===== config.mk =====
export PLATFORM = asap7
export DESIGN_NAME = niu32_mmio_flat
export DESIGN_NICKNAME = d
export VERILOG_FILES = /design/src/rtl/niu32_mmio_if.sv /design/src/rtl/niu32_mmio.sv /design/src/flat_wrapper.sv
export SDC_FILE = /design/constraint.sdc
export NUM_CORES = 1
export LEC_CHECK = 0
export CORE_MARGIN = 0.5
export CORE_UTILIZATION = 63
export CORNER = WC
export DETAILED_ROUTE_END_ITERATION = 8
export DONT_BUFFER_PORTS = 1
export MAX_ROUTING_LAYER = M5
export PLACE_DENSITY_LB_ADDON = 0.15
export SETUP_SLACK_MARGIN = 2.0
export SLEW_MARGIN = 15
export SYNTH_ARGS = -nofsm -noshare
export SYNTH_HDL_FRONTEND = slang
export SYNTH_SLANG_ARGS = --single-unit

===== constraint.sdc =====
# times in ps, capacitances in fF
create_clock -name clk -period 520 [get_ports clk]
set_input_delay 52 -clock clk [delete_from_list [all_inputs] [get_ports clk]]
set_output_delay 52 -clock clk [all_outputs]
set_load 1 [all_outputs]

===== src/rtl/niu32_mmio_if.sv =====
// Bus interface between the Niu32 memory stage (master) and the MMIO block (slave).
// Carries the MAR address, store data, the WrMem/DrMem strobes and the
// combinational hit/read-data return path.
interface niu32_mmio_if #(
    parameter int WORD_SIZE = 32
);
    logic [WORD_SIZE-1:0] addr;
    logic [WORD_SIZE-1:0] wdata;
    logic [WORD_SIZE-1:0] rdata;
    logic                 we;
    logic                 re;
    logic                 hit;

    modport master (
        output addr, wdata, we, re,
        input  hit, rdata
    );

    modport slave (
        input  addr, wdata, we, re,
        output hit, rdata
    );
endinterface


===== src/rtl/niu32_mmio.sv =====
// Niu32 memory-mapped I/O controller.
// Claims six full-word addresses in the 0xFFFF0000 I/O window, owns the HEX/LEDR/LEDG
// output registers, synchronises KEY/SWITCH and keeps sticky key-press flags.
// Optional build macro: NIU32_KEY_DEBOUNCE_EN adds a per-key stability counter
// after the key synchroniser (DEBOUNCE_CYCLES consecutive differing cycles).
module niu32_mmio #(
    parameter int                   WORD_SIZE       = 32,
    parameter logic [WORD_SIZE-1:0] ADDR_HEX        = 32'hFFFF0000,
    parameter logic [WORD_SIZE-1:0] ADDR_LEDR       = 32'hFFFF0020,
    parameter logic [WORD_SIZE-1:0] ADDR_LEDG       = 32'hFFFF0040,
    parameter logic [WORD_SIZE-1:0] ADDR_KEY        = 32'hFFFF0100,
    parameter logic [WORD_SIZE-1:0] ADDR_KEYEDGE    = 32'hFFFF0104,
    parameter logic [WORD_SIZE-1:0] ADDR_SWITCH     = 32'hFFFF0120,
    parameter logic [15:0]          DEBOUNCE_CYCLES = 16'd50000
) (
    input  logic               clk,
    input  logic               reset_n,
    niu32_mmio_if.slave        bus,
    input  logic [3:0]         KEY,
    input  logic [9:0]         SWITCH,
    output logic [9:0]         LEDR,
    output logic [7:0]         LEDG,
    output logic [6:0]         HEX0,
    output logic [6:0]         HEX1,
    output logic [6:0]         HEX2,
    output logic [6:0]         HEX3
);

    logic        sel_hex, sel_ledr, sel_ledg, sel_key, sel_keyedge, sel_switch;
    logic [15:0] hex_reg;
    logic [9:0]  ledr_reg;
    logic [7:0]  ledg_reg;
    logic [3:0]  keyedge;
    logic [3:0]  edge_clr;
    logic [3:0]  key_s1, key_s2;
    logic [9:0]  sw_s1, sw_s2;
    logic [3:0]  key_level;
    logic [3:0]  key_level_d;
    logic        unused_wdata;

    assign unused_wdata = ^bus.wdata[WORD_SIZE-1:16];

    // Seven-segment decode, active-low, bit 6 = g ... bit 0 = a.
    function automatic logic [6:0] seg7(input logic [3:0] nib);
        logic [6:0] s;
        case (nib)
            4'h0: s = 7'h40;
            4'h1: s = 7'h79;
            4'h2: s = 7'h24;
            4'h3: s = 7'h30;
            4'h4: s = 7'h19;
            4'h5: s = 7'h12;
            4'h6: s = 7'h02;
            4'h7: s = 7'h78;
            4'h8: s = 7'h00;
            4'h9: s = 7'h10;
            4'hA: s = 7'h08;
            4'hB: s = 7'h03;
            4'hC: s = 7'h46;
            4'hD: s = 7'h21;
            4'hE: s = 7'h06;
            default: s = 7'h0E;
        endcase
        return s;
    endfunction

    // Exact full-word address decode; hit is purely combinational.
    always_comb begin
        sel_hex     = (bus.addr == ADDR_HEX);
        sel_ledr    = (bus.addr == ADDR_LEDR);
        sel_ledg    = (bus.addr == ADDR_LEDG);
        sel_key     = (bus.addr == ADDR_KEY);
        sel_keyedge = (bus.addr == ADDR_KEYEDGE);
        sel_switch  = (bus.addr == ADDR_SWITCH);
    end

    assign bus.hit = sel_hex | sel_ledr | sel_ledg | sel_key | sel_keyedge | sel_switch;

    // Output register writes; pins follow on the same edge that samples we.
    always_ff @(posedge clk or negedge reset_n) begin
        if (!reset_n) begin
            hex_reg  <= '0;
            ledr_reg <= '0;
            ledg_reg <= '0;
        end else if (bus.we) begin
            if (sel_hex)  hex_reg  <= bus.wdata[15:0];
            if (sel_ledr) ledr_reg <= bus.wdata[9:0];
            if (sel_ledg) ledg_reg <= bus.wdata[7:0];
        end
    end

    // Two-flop synchronisers; reset to keys released (high) and switches off.
    always_ff @(posedge clk or negedge reset_n) begin
        if (!reset_n) begin
            key_s1 <= 4'hF;
            key_s2 <= 4'hF;
            sw_s1  <= '0;
            sw_s2  <= '0;
        end else begin
            key_s1 <= KEY;
            key_s2 <= key_s1;
            sw_s1  <= SWITCH;
            sw_s2  <= sw_s1;
        end
    end

`ifdef NIU32_KEY_DEBOUNCE_EN
    logic [3:0]       key_sync;
    logic [3:0]       key_db, key_db_d;
    logic [3:0][15:0] db_cnt, db_cnt_d;

    assign key_sync = ~key_s2;

    // Per-key stability counter: the debounced level flips only after the
    // synchronised level has disagreed with it for DEBOUNCE_CYCLES cycles in a row.
    always_comb begin
        key_db_d = key_db;
        db_cnt_d = '0;
        for (int i = 0; i < 4; i++) begin
            if (key_sync[i] != key_db[i]) begin
                if (db_cnt[i] == DEBOUNCE_CYCLES - 16'd1) begin
                    key_db_d[i] = key_sync[i];
                end else begin
                    db_cnt_d[i] = db_cnt[i] + 16'd1;
                end
            end
        end
    end

    // Debounce state; reset discards any partially counted transition.
    always_ff @(posedge clk or negedge reset_n) begin
        if (!reset_n) begin
            key_db <= '0;
            db_cnt <= '0;
        end else begin
            key_db <= key_db_d;
            db_cnt <= db_cnt_d;
        end
    end

    assign key_level   = key_db;
    assign key_level_d = key_db_d;
`else
    logic [15:0] unused_debounce;

    assign unused_debounce = DEBOUNCE_CYCLES;
    assign key_level       = ~key_s2;
    assign key_level_d     = ~key_s1;
`endif

    assign edge_clr = (bus.we && sel_keyedge) ? bus.wdata[3:0] : 4'h0;

    // Sticky press flags: rising key level sets, write-1 clears, set wins a tie.
    always_ff @(posedge clk or negedge reset_n) begin
        if (!reset_n) begin
            keyedge <= '0;
        end else begin
            keyedge <= (keyedge & ~edge_clr) | (key_level_d & ~key_level);
        end
    end

    // Combinational read mux, zero-extended, zero unless re on a mapped address.
    always_comb begin
        bus.rdata = '0;
        if (bus.re) begin
            if (sel_hex)     bus.rdata[15:0] = hex_reg;
            if (sel_ledr)    bus.rdata[9:0]  = ledr_reg;
            if (sel_ledg)    bus.rdata[7:0]  = ledg_reg;
            if (sel_key)     bus.rdata[3:0]  = key_level;
            if (sel_keyedge) bus.rdata[3:0]  = keyedge;
            if (sel_switch)  bus.rdata[9:0]  = sw_s2;
        end
    end

    assign LEDR = ledr_reg;
    assign LEDG = ledg_reg;
    assign HEX0 = seg7(hex_reg[3:0]);
    assign HEX1 = seg7(hex_reg[7:4]);
    assign HEX2 = seg7(hex_reg[11:8]);
    assign HEX3 = seg7(hex_reg[15:12]);

endmodule

===== src/flat_wrapper.sv =====
// flat-port wrapper written by rule: the top's interface ports become plain ports
module niu32_mmio_flat 
#(
    parameter int                   WORD_SIZE       = 32,
    parameter logic [WORD_SIZE-1:0] ADDR_HEX        = 32'hFFFF0000,
    parameter logic [WORD_SIZE-1:0] ADDR_LEDR       = 32'hFFFF0020,
    parameter logic [WORD_SIZE-1:0] ADDR_LEDG       = 32'hFFFF0040,
    parameter logic [WORD_SIZE-1:0] ADDR_KEY        = 32'hFFFF0100,
    parameter logic [WORD_SIZE-1:0] ADDR_KEYEDGE    = 32'hFFFF0104,
    parameter logic [WORD_SIZE-1:0] ADDR_SWITCH     = 32'hFFFF0120,
    parameter logic [15:0]          DEBOUNCE_CYCLES = 16'd50000
)
  (clk, reset_n, KEY, SWITCH, LEDR, LEDG, HEX0, HEX1, HEX2, HEX3, bus_addr, bus_wdata, bus_we, bus_re, bus_hit, bus_rdata);
  niu32_mmio_if #(.WORD_SIZE(WORD_SIZE)) bus_i ();
  input  logic clk;
  input  logic reset_n;
  input  logic [3:0] KEY;
  input  logic [9:0] SWITCH;
  output logic [9:0] LEDR;
  output logic [7:0] LEDG;
  output logic [6:0] HEX0;
  output logic [6:0] HEX1;
  output logic [6:0] HEX2;
  output logic [6:0] HEX3;
  input wire logic [$bits(bus_i.addr)-1:0] bus_addr;
  input wire logic [$bits(bus_i.wdata)-1:0] bus_wdata;
  input wire logic [$bits(bus_i.we)-1:0] bus_we;
  input wire logic [$bits(bus_i.re)-1:0] bus_re;
  output wire logic [$bits(bus_i.hit)-1:0] bus_hit;
  output wire logic [$bits(bus_i.rdata)-1:0] bus_rdata;
  assign bus_i.addr = bus_addr;
  assign bus_i.wdata = bus_wdata;
  assign bus_i.we = bus_we;
  assign bus_i.re = bus_re;
  assign bus_hit = bus_i.hit;
  assign bus_rdata = bus_i.rdata;
  niu32_mmio #(.WORD_SIZE(WORD_SIZE), .ADDR_HEX(ADDR_HEX), .ADDR_LEDR(ADDR_LEDR), .ADDR_LEDG(ADDR_LEDG), .ADDR_KEY(ADDR_KEY), .ADDR_KEYEDGE(ADDR_KEYEDGE), .ADDR_SWITCH(ADDR_SWITCH), .DEBOUNCE_CYCLES(DEBOUNCE_CYCLES)) u_core (.clk(clk), .reset_n(reset_n), .bus(bus_i), .KEY(KEY), .SWITCH(SWITCH), .LEDR(LEDR), .LEDG(LEDG), .HEX0(HEX0), .HEX1(HEX1), .HEX2(HEX2), .HEX3(HEX3));
endmodule

======== Yosys cells after proc, flatten, opt, wreduce, memory -nomap -nowiden ========
Memory sizes are Yosys's and may differ from the RTL's.
Index checks and enable logic that the tools add are counted.
cells by class
  $add $sub $neg .......................... 0
  multipliers ............................. 0
  divide/modulo/power cells ............... 0
  $lt $le $gt $ge ......................... 0
  eq/ne operators ......................... 6
  shift operators ......................... 0
  mux-type cells .......................... 8
  bitwise gates (word level) .............. 12
  reduce and logical (&&, ||, !) cells .... 4
operator list
  kind                  count
  $eq 32x32->1 const B  6
  $mux 16               2
  $mux 10               2
  $not 4->4             4
  $mux 4                3
  $and 4x4->4           2
  $mux 8                1
  $reduce_and 2->1      3
  $or 1x1->1            5
  $or 4x4->4            1
  $logic_and 1x1->1     1
word-level totals
  flip-flop bits (word level) ............. 66
  latch bits .............................. 0
  memory bits (writable) .................. 0
  bits in read-only memories .............. 448
  input port bits ......................... 82
  word-level logic and storage cells ...... 42
  memories ................................ 4
memories
  name             depth  width  rd ports  clocked after Yosys merged registers in  wr ports  line              source
  (no name shown)  16     7      1         0                                        0         niu32_mmio.sv:46  case (nib)
  (no name shown)  16     7      1         0                                        0         niu32_mmio.sv:46
  (no name shown)  16     7      1         0                                        0         niu32_mmio.sv:46
  (no name shown)  16     7      1         0                                        0         niu32_mmio.sv:46

======== Depth between registers and ports, before layout ========
Gate-level depths: netlist of the first run.
  depth after elaboration ................. 8
  gate-level depth with buffers ........... 8
  depth with buffers taken out ............ 6

======== Least setup slack after synthesis of the first run ========
No wires, ideal clock.
  path kind ............................... input to output
  start ................................... in bus_addr[3]
  end ..................................... out bus_rdata[3]
  arrival ................................. 442.8 ps
  required time ........................... 468.0 ps
  setup slack ............................. 25.2 ps
  stages on the path ...................... 8
  buffers on the path ..................... 2
  cells stage by stage .................... OR4x1 -> OR5x1 -> BUFx6f -> AND2x4 -> AND3x2 -> AO222x2 -> AO32x1 -> BUFx3
on the way
  longest elaborated chain between the ends .. 8
  elaborated cells between the ends (all ways) .. 13
RTL lines
  item                line                source
  start: declaration  flat_wrapper.sv:25  input wire logic [$bits(bus_i.addr)-1:0] bus_addr;
  $eq 32x32->1        niu32_mmio.sv:69    sel_hex = (bus.addr == ADDR_HEX);
  $mux 16             niu32_mmio.sv:166   if (sel_hex) bus.rdata[15:0] = hex_reg;
  $mux 10             niu32_mmio.sv:167   if (sel_ledr) bus.rdata[9:0] = ledr_reg;
  $mux 8              niu32_mmio.sv:168   if (sel_ledg) bus.rdata[7:0] = ledg_reg;
  $mux 4              niu32_mmio.sv:169   if (sel_key) bus.rdata[3:0] = key_level;
  $mux 4              niu32_mmio.sv:170   if (sel_keyedge) bus.rdata[3:0] = keyedge;
  $mux 10 *           niu32_mmio.sv:171   if (sel_switch) bus.rdata[9:0] = sw_s2;
  $mux 16 *           niu32_mmio.sv:165   if (bus.re) begin
  end: declaration    flat_wrapper.sv:30  output wire logic [$bits(bus_i.rdata)-1:0] bus_rdata;
Every way passes the cells marked *; elsewhere a longest branch is shown, timed or not.

======== Worst setup path in the final report of the first run ========
  start ................................... in bus_addr[26]
  end ..................................... out bus_rdata[3]
Same word-level chain as after synthesis.

==> impl_metrics.toml, run 1 <==
[finish]
fin_area_um2 = 70.89
drive_above_1_share_pct = 31.44
finalNetCount = 694
diodes = 0
largest_reg_flops = 16
syn2layout_area_growth_pct = 20.92

[detailed_routing]
ant_nets = 0
post-route-drc-count = 0
first_pass_iters = 4
dr.first_iter.drc_count = 123
routed_via_density = 6.828
routed_wl_mm = 1.302
vias = 4691
wl_per_cell_um = 1.895

[timing]
fin_tns_setup_ps = 0
slew_viol_final = 0
fmax_ghz = 1.995
period_share_pct = 96.42
rsz0062_at_grt = "no"
fin_skew_ps = 10.46
setup_violations = 0
tightest_slew_ps = 249.5
worst_hold_slack_ps = 6.610
relSlewSlack_pct = 22.02
period_needed_ps = 501.4
hold_viol_final = 0

[power_and_ir_drop]
vdd_drop_max_v = 0.001030
p_leak_nw = 798.1
powerDensity_mw_per_mm2 = 2601

[die]
design.die.area_um2 = 113.3
rows = 35
dieWidth_um = 10.65
start_util_pct = 64.91
die_h_um = 10.65
core_area_um2 = 90.32
io_pins = 161

[run]
maxCapViolations = 0

[worst_setup_path]
critPathRequiredTime_ps = 468
cp_data_arrival_time_ps = 449
path_class = "input port to output pin"
crit_fanout = 10
crit_path_end_kind = "output pin"
cp-start-kind = "input port"

[global_route]
grt_pass1_vias = 4213
grtUsageTotal_pct = 18.08
grt_pass1_wl_mm = 1.989
overflow = 0
grt_start_max_net_pins = 59

[synth]
netlist_area_um2 = 58.63
synth_cell_type_count = 33
ys_ff_latch = 66
synthCells = 447
ys.flop_type = "DFFASRHQNx1"
synth.most_common_cell = "DFFASRHQNx1"
yosysSeqAreaShare_pct = 42.68
synth_common_cells = "66 x DFFASRHQNx1, 64 x AO21x1, 64 x INVx1, 48 x BUFx2, 40 x NOR2x1"
synth_warnings = 1
async_flop_share_pct = 100.0
synthTopCellsByArea = "DFFASRHQNx1 43%, AO21x1 9.5%, BUFx2 6.0%"
synth.largest_area_cell = "DFFASRHQNx1"
yosys.area.top_type_share_pct = 42.68
syn_avg_cell_area_um2 = 0.1312

[worst_hold_path]
hp-class = "input port to flip-flop"

[clock_network]
cts_tree = "done"
clk_latency_ps = 98
cts_made_buffers = 9
clock-sinks = 66
clockRootBuffer = "BUFx2"
path_clk_slew_ps = 51
clk_path_buf_depth = 2
htreeDepth = 3

[placed_design]
gp_congestion = 0.6295
placed_area_um2 = 61.06
portBuffers = 0
dp_hpwl_um = 853.4

[run_status]
outcome = "finished, final reports clean"
==> through the flow <==
stage	util [%]	setup slack [ps]	cells	total power [mW]
detailed placement	67.60	10.60	556	0.1095
floorplan	-	25.15	527	0.1110
global route	78.48	10.89	687	0.1898
CTS	77.59	5.425	676	0.1827
global placement	67.60	15.98	556	0.1094
finish	78.48	18.63	687	0.1844
==> metal layers <==
| metal | GRT usage (%) | vias to the layer above | part of all wire (%) | wire [um] |
|---|---|---|---|---|
| M1 | - | 1751 | - | - |
| M2 | 30.81 | 2416 | 31 | 406 |
| M3 | 28.33 | 446 | 49 | 633 |
| M4 | 5.710 | 78 | 16 | 210 |
| M5 | 3.481 | 0 | 3.9 | 51 |
| M6 | - | 0 | 0 | 0 |
| M7 | - | - | 0 | 0 |
==> path summary, 6_finish.rpt <==
kind                                    from                 end  slack [ps]  depth (start not counted)
setup reg to reg           u_core.hex_reg[5]   u_core.hex_reg[5]         268                          3
setup / recovery                bus_addr[26]        bus_rdata[3]          19                          7
min in group asynchronous            reset_n    u_core.key_s1[1]          26                          5
hold reg to reg              u_core.sw_s1[4]     u_core.sw_s2[4]          61                          1
hold / removal                 bus_wdata[12]  u_core.hex_reg[12]           7                          3
max in group asynchronous            reset_n  u_core.hex_reg[13]         370                          6
==> critical path, stage by stage <==
cell and delay (ps):
AND4x1 41, AND4x1 52, AND5x2 82, AND3x1 92, BUFx2 60, NAND2x1 16
AO32x1 52
==> logic make-up (layout without fill, tap and decap cells) <==
family	after synthesis	after routing	synth area share [%]
compound gates	127	127	22.90
other cells	2	82	0.1492
flops	66	66	42.68
buf+inv	117	207	11.59
xor+xnor	5	5	1.368
fa+ha+maj	4	4	0.8953
simple gates	126	126	20.42
==> timing repair <==
| action | CTS | global route |
|---|---|---|
| endpoints found under the setup margin | 1 | 1 |
| setup buffers | 1 | 2 |
| hold buffers | 103 | 9 |
| endpoints found under the hold margin | 118 | 13 |
==> area by class of cell <==
class | instances | area, um^2
multi-input combinational | 262 | 26.73
sequential | 66 | 25.02
fill | 434 | 19.44
timing repair buffer | 127 | 9.477
tie | 82 | 3.587
inverter | 64 | 2.799
tap | 70 | 2.041
clock buffer | 10 | 0.7290
clock inverter | 6 | 0.5103
==> power by group <==
group	internal [mW]	switching [mW]
Sequential	0.0987	0.00104
Combinational	0.00872	0.0106
Clock	0.0199	0.0446
==> placed cells by master (no fill, tap or decap) <==
| cell | Yosys | routed |
|---|---|---|
| OR2x2 | 1 | 1 |
| AND5x2 | 2 | 2 |
| OR3x1 | 3 | 3 |
| INVx4 | 0 | 1 |
| DFFASRHQNx1 | 66 | 66 |
| BUFx2 | 48 | 134 |
| OR4x1 | 2 | 2 |
| TIEHIx1 | 1 | 66 |
| AND5x1 | 2 | 2 |
| NAND2x1 | 17 | 17 |
| AO221x1 | 5 | 5 |
| BUFx8 | 0 | 2 |
| BUFx3 | 4 | 1 |
| OA21x2 | 21 | 21 |
| AND4x1 | 12 | 12 |
| INVx5 | 0 | 2 |
| AO32x1 | 12 | 12 |
| XOR2x2 | 1 | 1 |
| NOR3x1 | 1 | 1 |
| OAI22x1 | 8 | 8 |
| AND3x1 | 29 | 29 |
| AND3x2 | 1 | 1 |
| MAJx2 | 4 | 4 |
| AO21x1 | 64 | 64 |
| TIELOx1 | 1 | 16 |
| AO22x1 | 12 | 12 |
| INVx1 | 64 | 64 |
| INVx3 | 0 | 3 |
| AND2x2 | 12 | 12 |
| OR5x1 | 2 | 2 |
| NAND3x1 | 1 | 1 |
| AND2x4 | 1 | 1 |
| XNOR2x2 | 4 | 4 |
| AO222x2 | 4 | 4 |
| NOR2x1 | 40 | 40 |
| AOI21x1 | 1 | 1 |
No activity file was read; power rests on OpenSTA's default activity.
==> run 2: changes to the inputs <==
--- a/config.mk
+++ b/config.mk
@@ -6,7 +6,7 @@
 export NUM_CORES = 1
 export LEC_CHECK = 0
 export CORE_MARGIN = 0.5
-export CORE_UTILIZATION = 63
+export CORE_UTILIZATION = 68
 export CORNER = WC
 export DETAILED_ROUTE_END_ITERATION = 8
 export DONT_BUFFER_PORTS = 1
==> constraint.sdc (replaced) <==
# times in ps, capacitances in fF
create_clock -name clk -period 580 [get_ports clk]
set_input_delay 58 -clock clk [delete_from_list [all_inputs] [get_ports clk]]
set_output_delay 58 -clock clk [all_outputs]
set_load 1 [all_outputs]
==> impl_metrics.toml, run 2 (synthesized netlist as in run 1, its figures left out) <==
[run_status]
outcome = "finished, final reports clean"

[worst_hold_path]
hp-class = "input port to async pin"

[global_route]
grt_start_max_net_pins = 42
overflow = 0
grt_pass1_vias = 4260
grtUsageTotal_pct = 19.51
grt_pass1_wl_mm = 2.067

[clock_network]
clockRootBuffer = "BUFx2"
clk_path_buf_depth = 2
path_clk_slew_ps = 52
clk_latency_ps = 99
htreeDepth = 3
cts_tree = "done"
cts_made_buffers = 9
clock-sinks = 66

[die]
dieWidth_um = 10.29
rows = 34
start_util_pct = 69.16
io_pins = 161
die_h_um = 10.29
design.die.area_um2 = 105.8
core_area_um2 = 84.77

[worst_setup_path]
path_class = "flip-flop to output pin"
path_cells = "INVx1 -> AO22x1 -> AO222x2 -> AO22x1"
reg2reg_slack_ps = 293
slowest_delay_ps = 151
critPathTopFamily = "compound AO/OA/AOI/OAI gates"
crit_path_end_kind = "output pin"
cp_data_arrival_time_ps = 490
slowest_stage = "DFFASRHQNx1"
cp-start-kind = "flip-flop"
crit_fanout = 10
critPathRequiredTime_ps = 522
path_common_cell = "AO22x1"
path_buf_inv = 1

[finish]
regArea_um2 = 25.02
drive_above_1_share_pct = 28.67
final.fill_count = 392
multi_input_area_um2 = 26.73
finalNetCount = 670
diodes = 0
syn2layout_area_growth_pct = 18.28
final_common_cell = "BUFx2"
fin_area_um2 = 69.34
final_util_pct = 81.80
instances_no_fill = 661
largest_reg_flops = 16
most-common-layout-cells = "111 x BUFx2, 66 x DFFASRHQNx1, 66 x TIEHIx1"

[placed_design]
portBuffers = 0
gp_congestion = 0.6439
dp_cells = 547
placed_area_um2 = 60.55
dp_hpwl_um = 812.9

[timing]
period_needed_ps = 547.9
hold_viol_final = 0
period_share_pct = 94.47
tightest_slew_ps = 247.8
fmax_ghz = 1.825
rsz0062_at_grt = "no"
setup_violations = 0
slew_viol_final = 0
fin_tns_setup_ps = 0
fin_skew_ps = 9.348
relSlewSlack_pct = 22.57

[detailed_routing]
ant_nets = 0
vias = 4888
first_pass_iters = 4
routed_via_density = 7.395
post-route-drc-count = 0
wl_m2_um = 411
dr.first_iter.drc_count = 162
m4_length_um = 221
wl_per_cell_um = 2.082
routed_wl_mm = 1.376
dr_wl_m3_um = 692

[power_and_ir_drop]
p_leak_nw = 771.6
power.total_mw = 0.1758
vdd_drop_max_v = 0.001075
powerDensity_mw_per_mm2 = 2535

[run]
maxCapViolations = 0
[run 2: cell types whose count changed in the layout (fill, tap and decap cells not counted)]
cell	change
BUFx10	+2
BUFx2	-23
BUFx3	-1
BUFx6f	+1
INVx3	-1
INVx5	-2
[run 2: what timing repair did]
item / CTS / global route
setup buffers: 0 / 0
endpoints found under the hold margin: 118 / 9
hold buffers: 89 / 9
[run 2: area by class of cell]
cell class	instances	share of cell area, %
Inverter	64	4.037
Sequential cell	66	36.08
Tap cell	68	2.860
Multi-Input combinational cell	262	38.54
Timing Repair Buffer	103	11.08
Tie cell	82	5.172
Clock inverter	3	0.3364
Clock buffer	13	1.892
[run 2: routing by layer]
layer | vias to the layer above | track usage (%) | share of wire (%)
M1 | 1703 | - | -
M2 | 2520 | 33.89 | 30
M3 | 590 | 29.73 | 50
M4 | 75 | 5.176 | 16
M5 | 0 | 5.253 | 3.8
M6 | 0 | - | 0
M7 | - | - | 0
[run 2: through the flow]
stage / hold slack [ps] / worst slack [ps]
after floorplan: 15.16 / 73.15
after global placement: 19.21 / 71.25
after detailed placement: 17.90 / 69.31
after CTS: 3.082 / 34.12
after global routing: -0.9764 / 3.499
final: 6.169 / 32.06
[run 2: worst paths after layout]
kind | start | end | cells after the start
min | reset_n | u_core.sw_s2[3] | 3
min in group clk | SWITCH[5] | u_core.sw_s1[5] | 3
min reg2reg | u_core.sw_s1[5] | u_core.sw_s2[5] | 1
max in group asynchronous | reset_n | u_core.LEDG[2] | 4
max reg2reg | u_core.hex_reg[0] | u_core.hex_reg[0] | 2
max | u_core.hex_reg[2] | bus_rdata[2] | 4
[run 2: worst min-delay path, stage by stage]
cell   delay, ps
BUFx2         19
BUFx2         25
BUFx8         54
[run 2: power breakdown]
part	switching, mW	total [mW]	internal [mW]
Sequential	0.000946	0.0897	0.0886
Clock	0.0380	0.0691	0.0311
Combinational	0.00966	0.0169	0.00673
==> run 3: changes to the inputs <==
--- a/config.mk
+++ b/config.mk
@@ -5,9 +5,12 @@
 export SDC_FILE = /design/constraint.sdc
 export NUM_CORES = 1
 export LEC_CHECK = 0
+export CELL_PAD_IN_SITES_DETAIL_PLACEMENT = 0
+export CELL_PAD_IN_SITES_GLOBAL_PLACEMENT = 2
 export CORE_MARGIN = 0.5
-export CORE_UTILIZATION = 68
+export CORE_UTILIZATION = 42
 export CORNER = WC
+export CTS_BUF_LIST = BUFx8_ASAP7_75t_R BUFx16f_ASAP7_75t_R
 export DETAILED_ROUTE_END_ITERATION = 8
 export DONT_BUFFER_PORTS = 1
 export MAX_ROUTING_LAYER = M5
==> impl_metrics.toml, run 3 (synthesized netlist as in run 1, its figures left out) <==
[run_status]
outcome = "finished, final reports clean"

[run]
maxCapViolations = 0

[worst_setup_path]
path_buf_inv = 0
reg2reg_slack_ps = 290
path_common_cell = "AND4x1"
r2r-start = "u_core.hex_reg[0]"
slowest_delay_ps = 104
r2r-end = "u_core.hex_reg[0]"
crit_fanout = 11
critPathRequiredTime_ps = 522
path_cells = "AND4x1 -> AND4x1 -> AND5x2 -> AND3x1 -> AO222x2 -> AO32x1"
cp-start-kind = "input port"
slowest_stage = "AND3x1"
cp_data_arrival_time_ps = 454
critPathTopFamily = "simple AND/OR/NAND/NOR gates"
crit_path_end_kind = "output pin"
rr_worst_depth = 3
path_class = "input port to output pin"
crit_start = "bus_addr[26]"

[die]
core_area_um2 = 136.7
rows = 43
start_util_pct = 42.90
io_pins = 161
die_h_um = 12.81
dieWidth_um = 12.81
design.die.area_um2 = 164.2

[global_route]
overflow = 0
use_m3_pct = 18.15
grt.busiest_layer = "M2"
grtUsageTotal_pct = 12.50
grt_pass1_wl_mm = 1.988
grt_pass1_vias = 3998
gr-usage-m2_pct = 21.81
m4_usage_pct = 3.156
grt_start_max_net_pins = 67

[clock_network]
postCtsSetupBuffers = 0
clock-sinks = 66
clk_latency_ps = 76
cts_tree = "done"
htreeDepth = 3
cts_made_buffers = 9
path_clk_slew_ps = 22
clockRootBuffer = "BUFx8"
clk_path_buf_depth = 2

[placed_design]
dp_cells = 571
placed_area_um2 = 61.51
gp_congestion = 0.6426
portBuffers = 0
dp_hpwl_um = 903.4

[detailed_routing]
ant_nets = 0
dr.first_iter.drc_count = 114
wl_per_cell_um = 2.028
routed_via_density = 7.036
post-route-drc-count = 0
dr_wl_m3_um = 602
routed_wl_mm = 1.282
vias = 4447
m4_length_um = 126
first_pass_iters = 4
wl_m2_um = 485

[timing]
hold_viol_final = 0
worst_hold_slack_ps = 3.196
fin_skew_ps = 4.199
tightest_slew_ps = 237.6
rsz0062_at_grt = "no"
setup_violations = 0
fin_tns_setup_ps = 0
slew_viol_final = 0
relSlewSlack_pct = 25.76
period_share_pct = 88.24
period_needed_ps = 511.8
fmax_ghz = 1.954

[finish]
finalNetCount = 623
fin_area_um2 = 66.92
instances_no_fill = 632
drive_above_1_share_pct = 22.16
diodes = 0
most-common-layout-cells = "66 x INVx1, 66 x DFFASRHQNx1, 66 x TIEHIx1"
syn2layout_area_growth_pct = 14.15
largest_reg_flops = 16

[power_and_ir_drop]
vdd_drop_max_v = 0.001287
powerDensity_mw_per_mm2 = 2797
p_leak_nw = 735.5
power.total_mw = 0.1872

[worst_hold_path]
hp-class = "input port to async pin"
run 3: per-layer routing:
metal	share of wire [%]	vias to the layer above
M7	0	-
M6	0	0
M5	5.2	0
M4	9.8	95
M3	47	339
M2	38	2404
M1	-	1609
run 3: per-stage QoR:
step / util [%] / setup WS [ps]
CTS: 48.97 / 70.64
global placement: 45.01 / 72.21
global route: 48.97 / 62.25
detailed placement: 45.01 / 72.36
finish: 48.97 / 68.24
floorplan: - / 73.15
run 3: what timing repair did:
action / in CTS / in global routing
hold buffers: 45 / 0
hold endpoints to repair: 113 / 0
endpoints found under the setup margin: 0 / 0
run 3: area by class of cell:
cell class	count	area, um^2
clock buffers	9	1.575
well taps	86	2.508
flip-flops and latches	66	25.02
clock inverters	7	0.4520
fillers	745	69.75
inverters	64	2.799
repair buffers	56	4.257
tie cells	82	3.587
multi-input cells	262	26.73
run 3: power by group:
group / internal (mW) / total (mW) / switching [mW]
registers: 0.0895 / 0.0906 / 0.000864
logic: 0.00427 / 0.0128 / 0.00798
clock network: 0.0442 / 0.0839 / 0.0396
total: 0.138 / 0.187 / 0.0484
run 3: how the worst max path moves through the flow:
stage,slack (ps),cells past startpoint,endpoint
6_report,68,6,bus_rdata[0]
5_1_grt,62,6,bus_rdata[0]
4_1_cts,71,6,bus_rdata[3]
3_5_place_dp,72,6,bus_rdata[3]
3_3_place_gp,72,6,bus_rdata[3]
2_1_floorplan,73,8,bus_rdata[3]
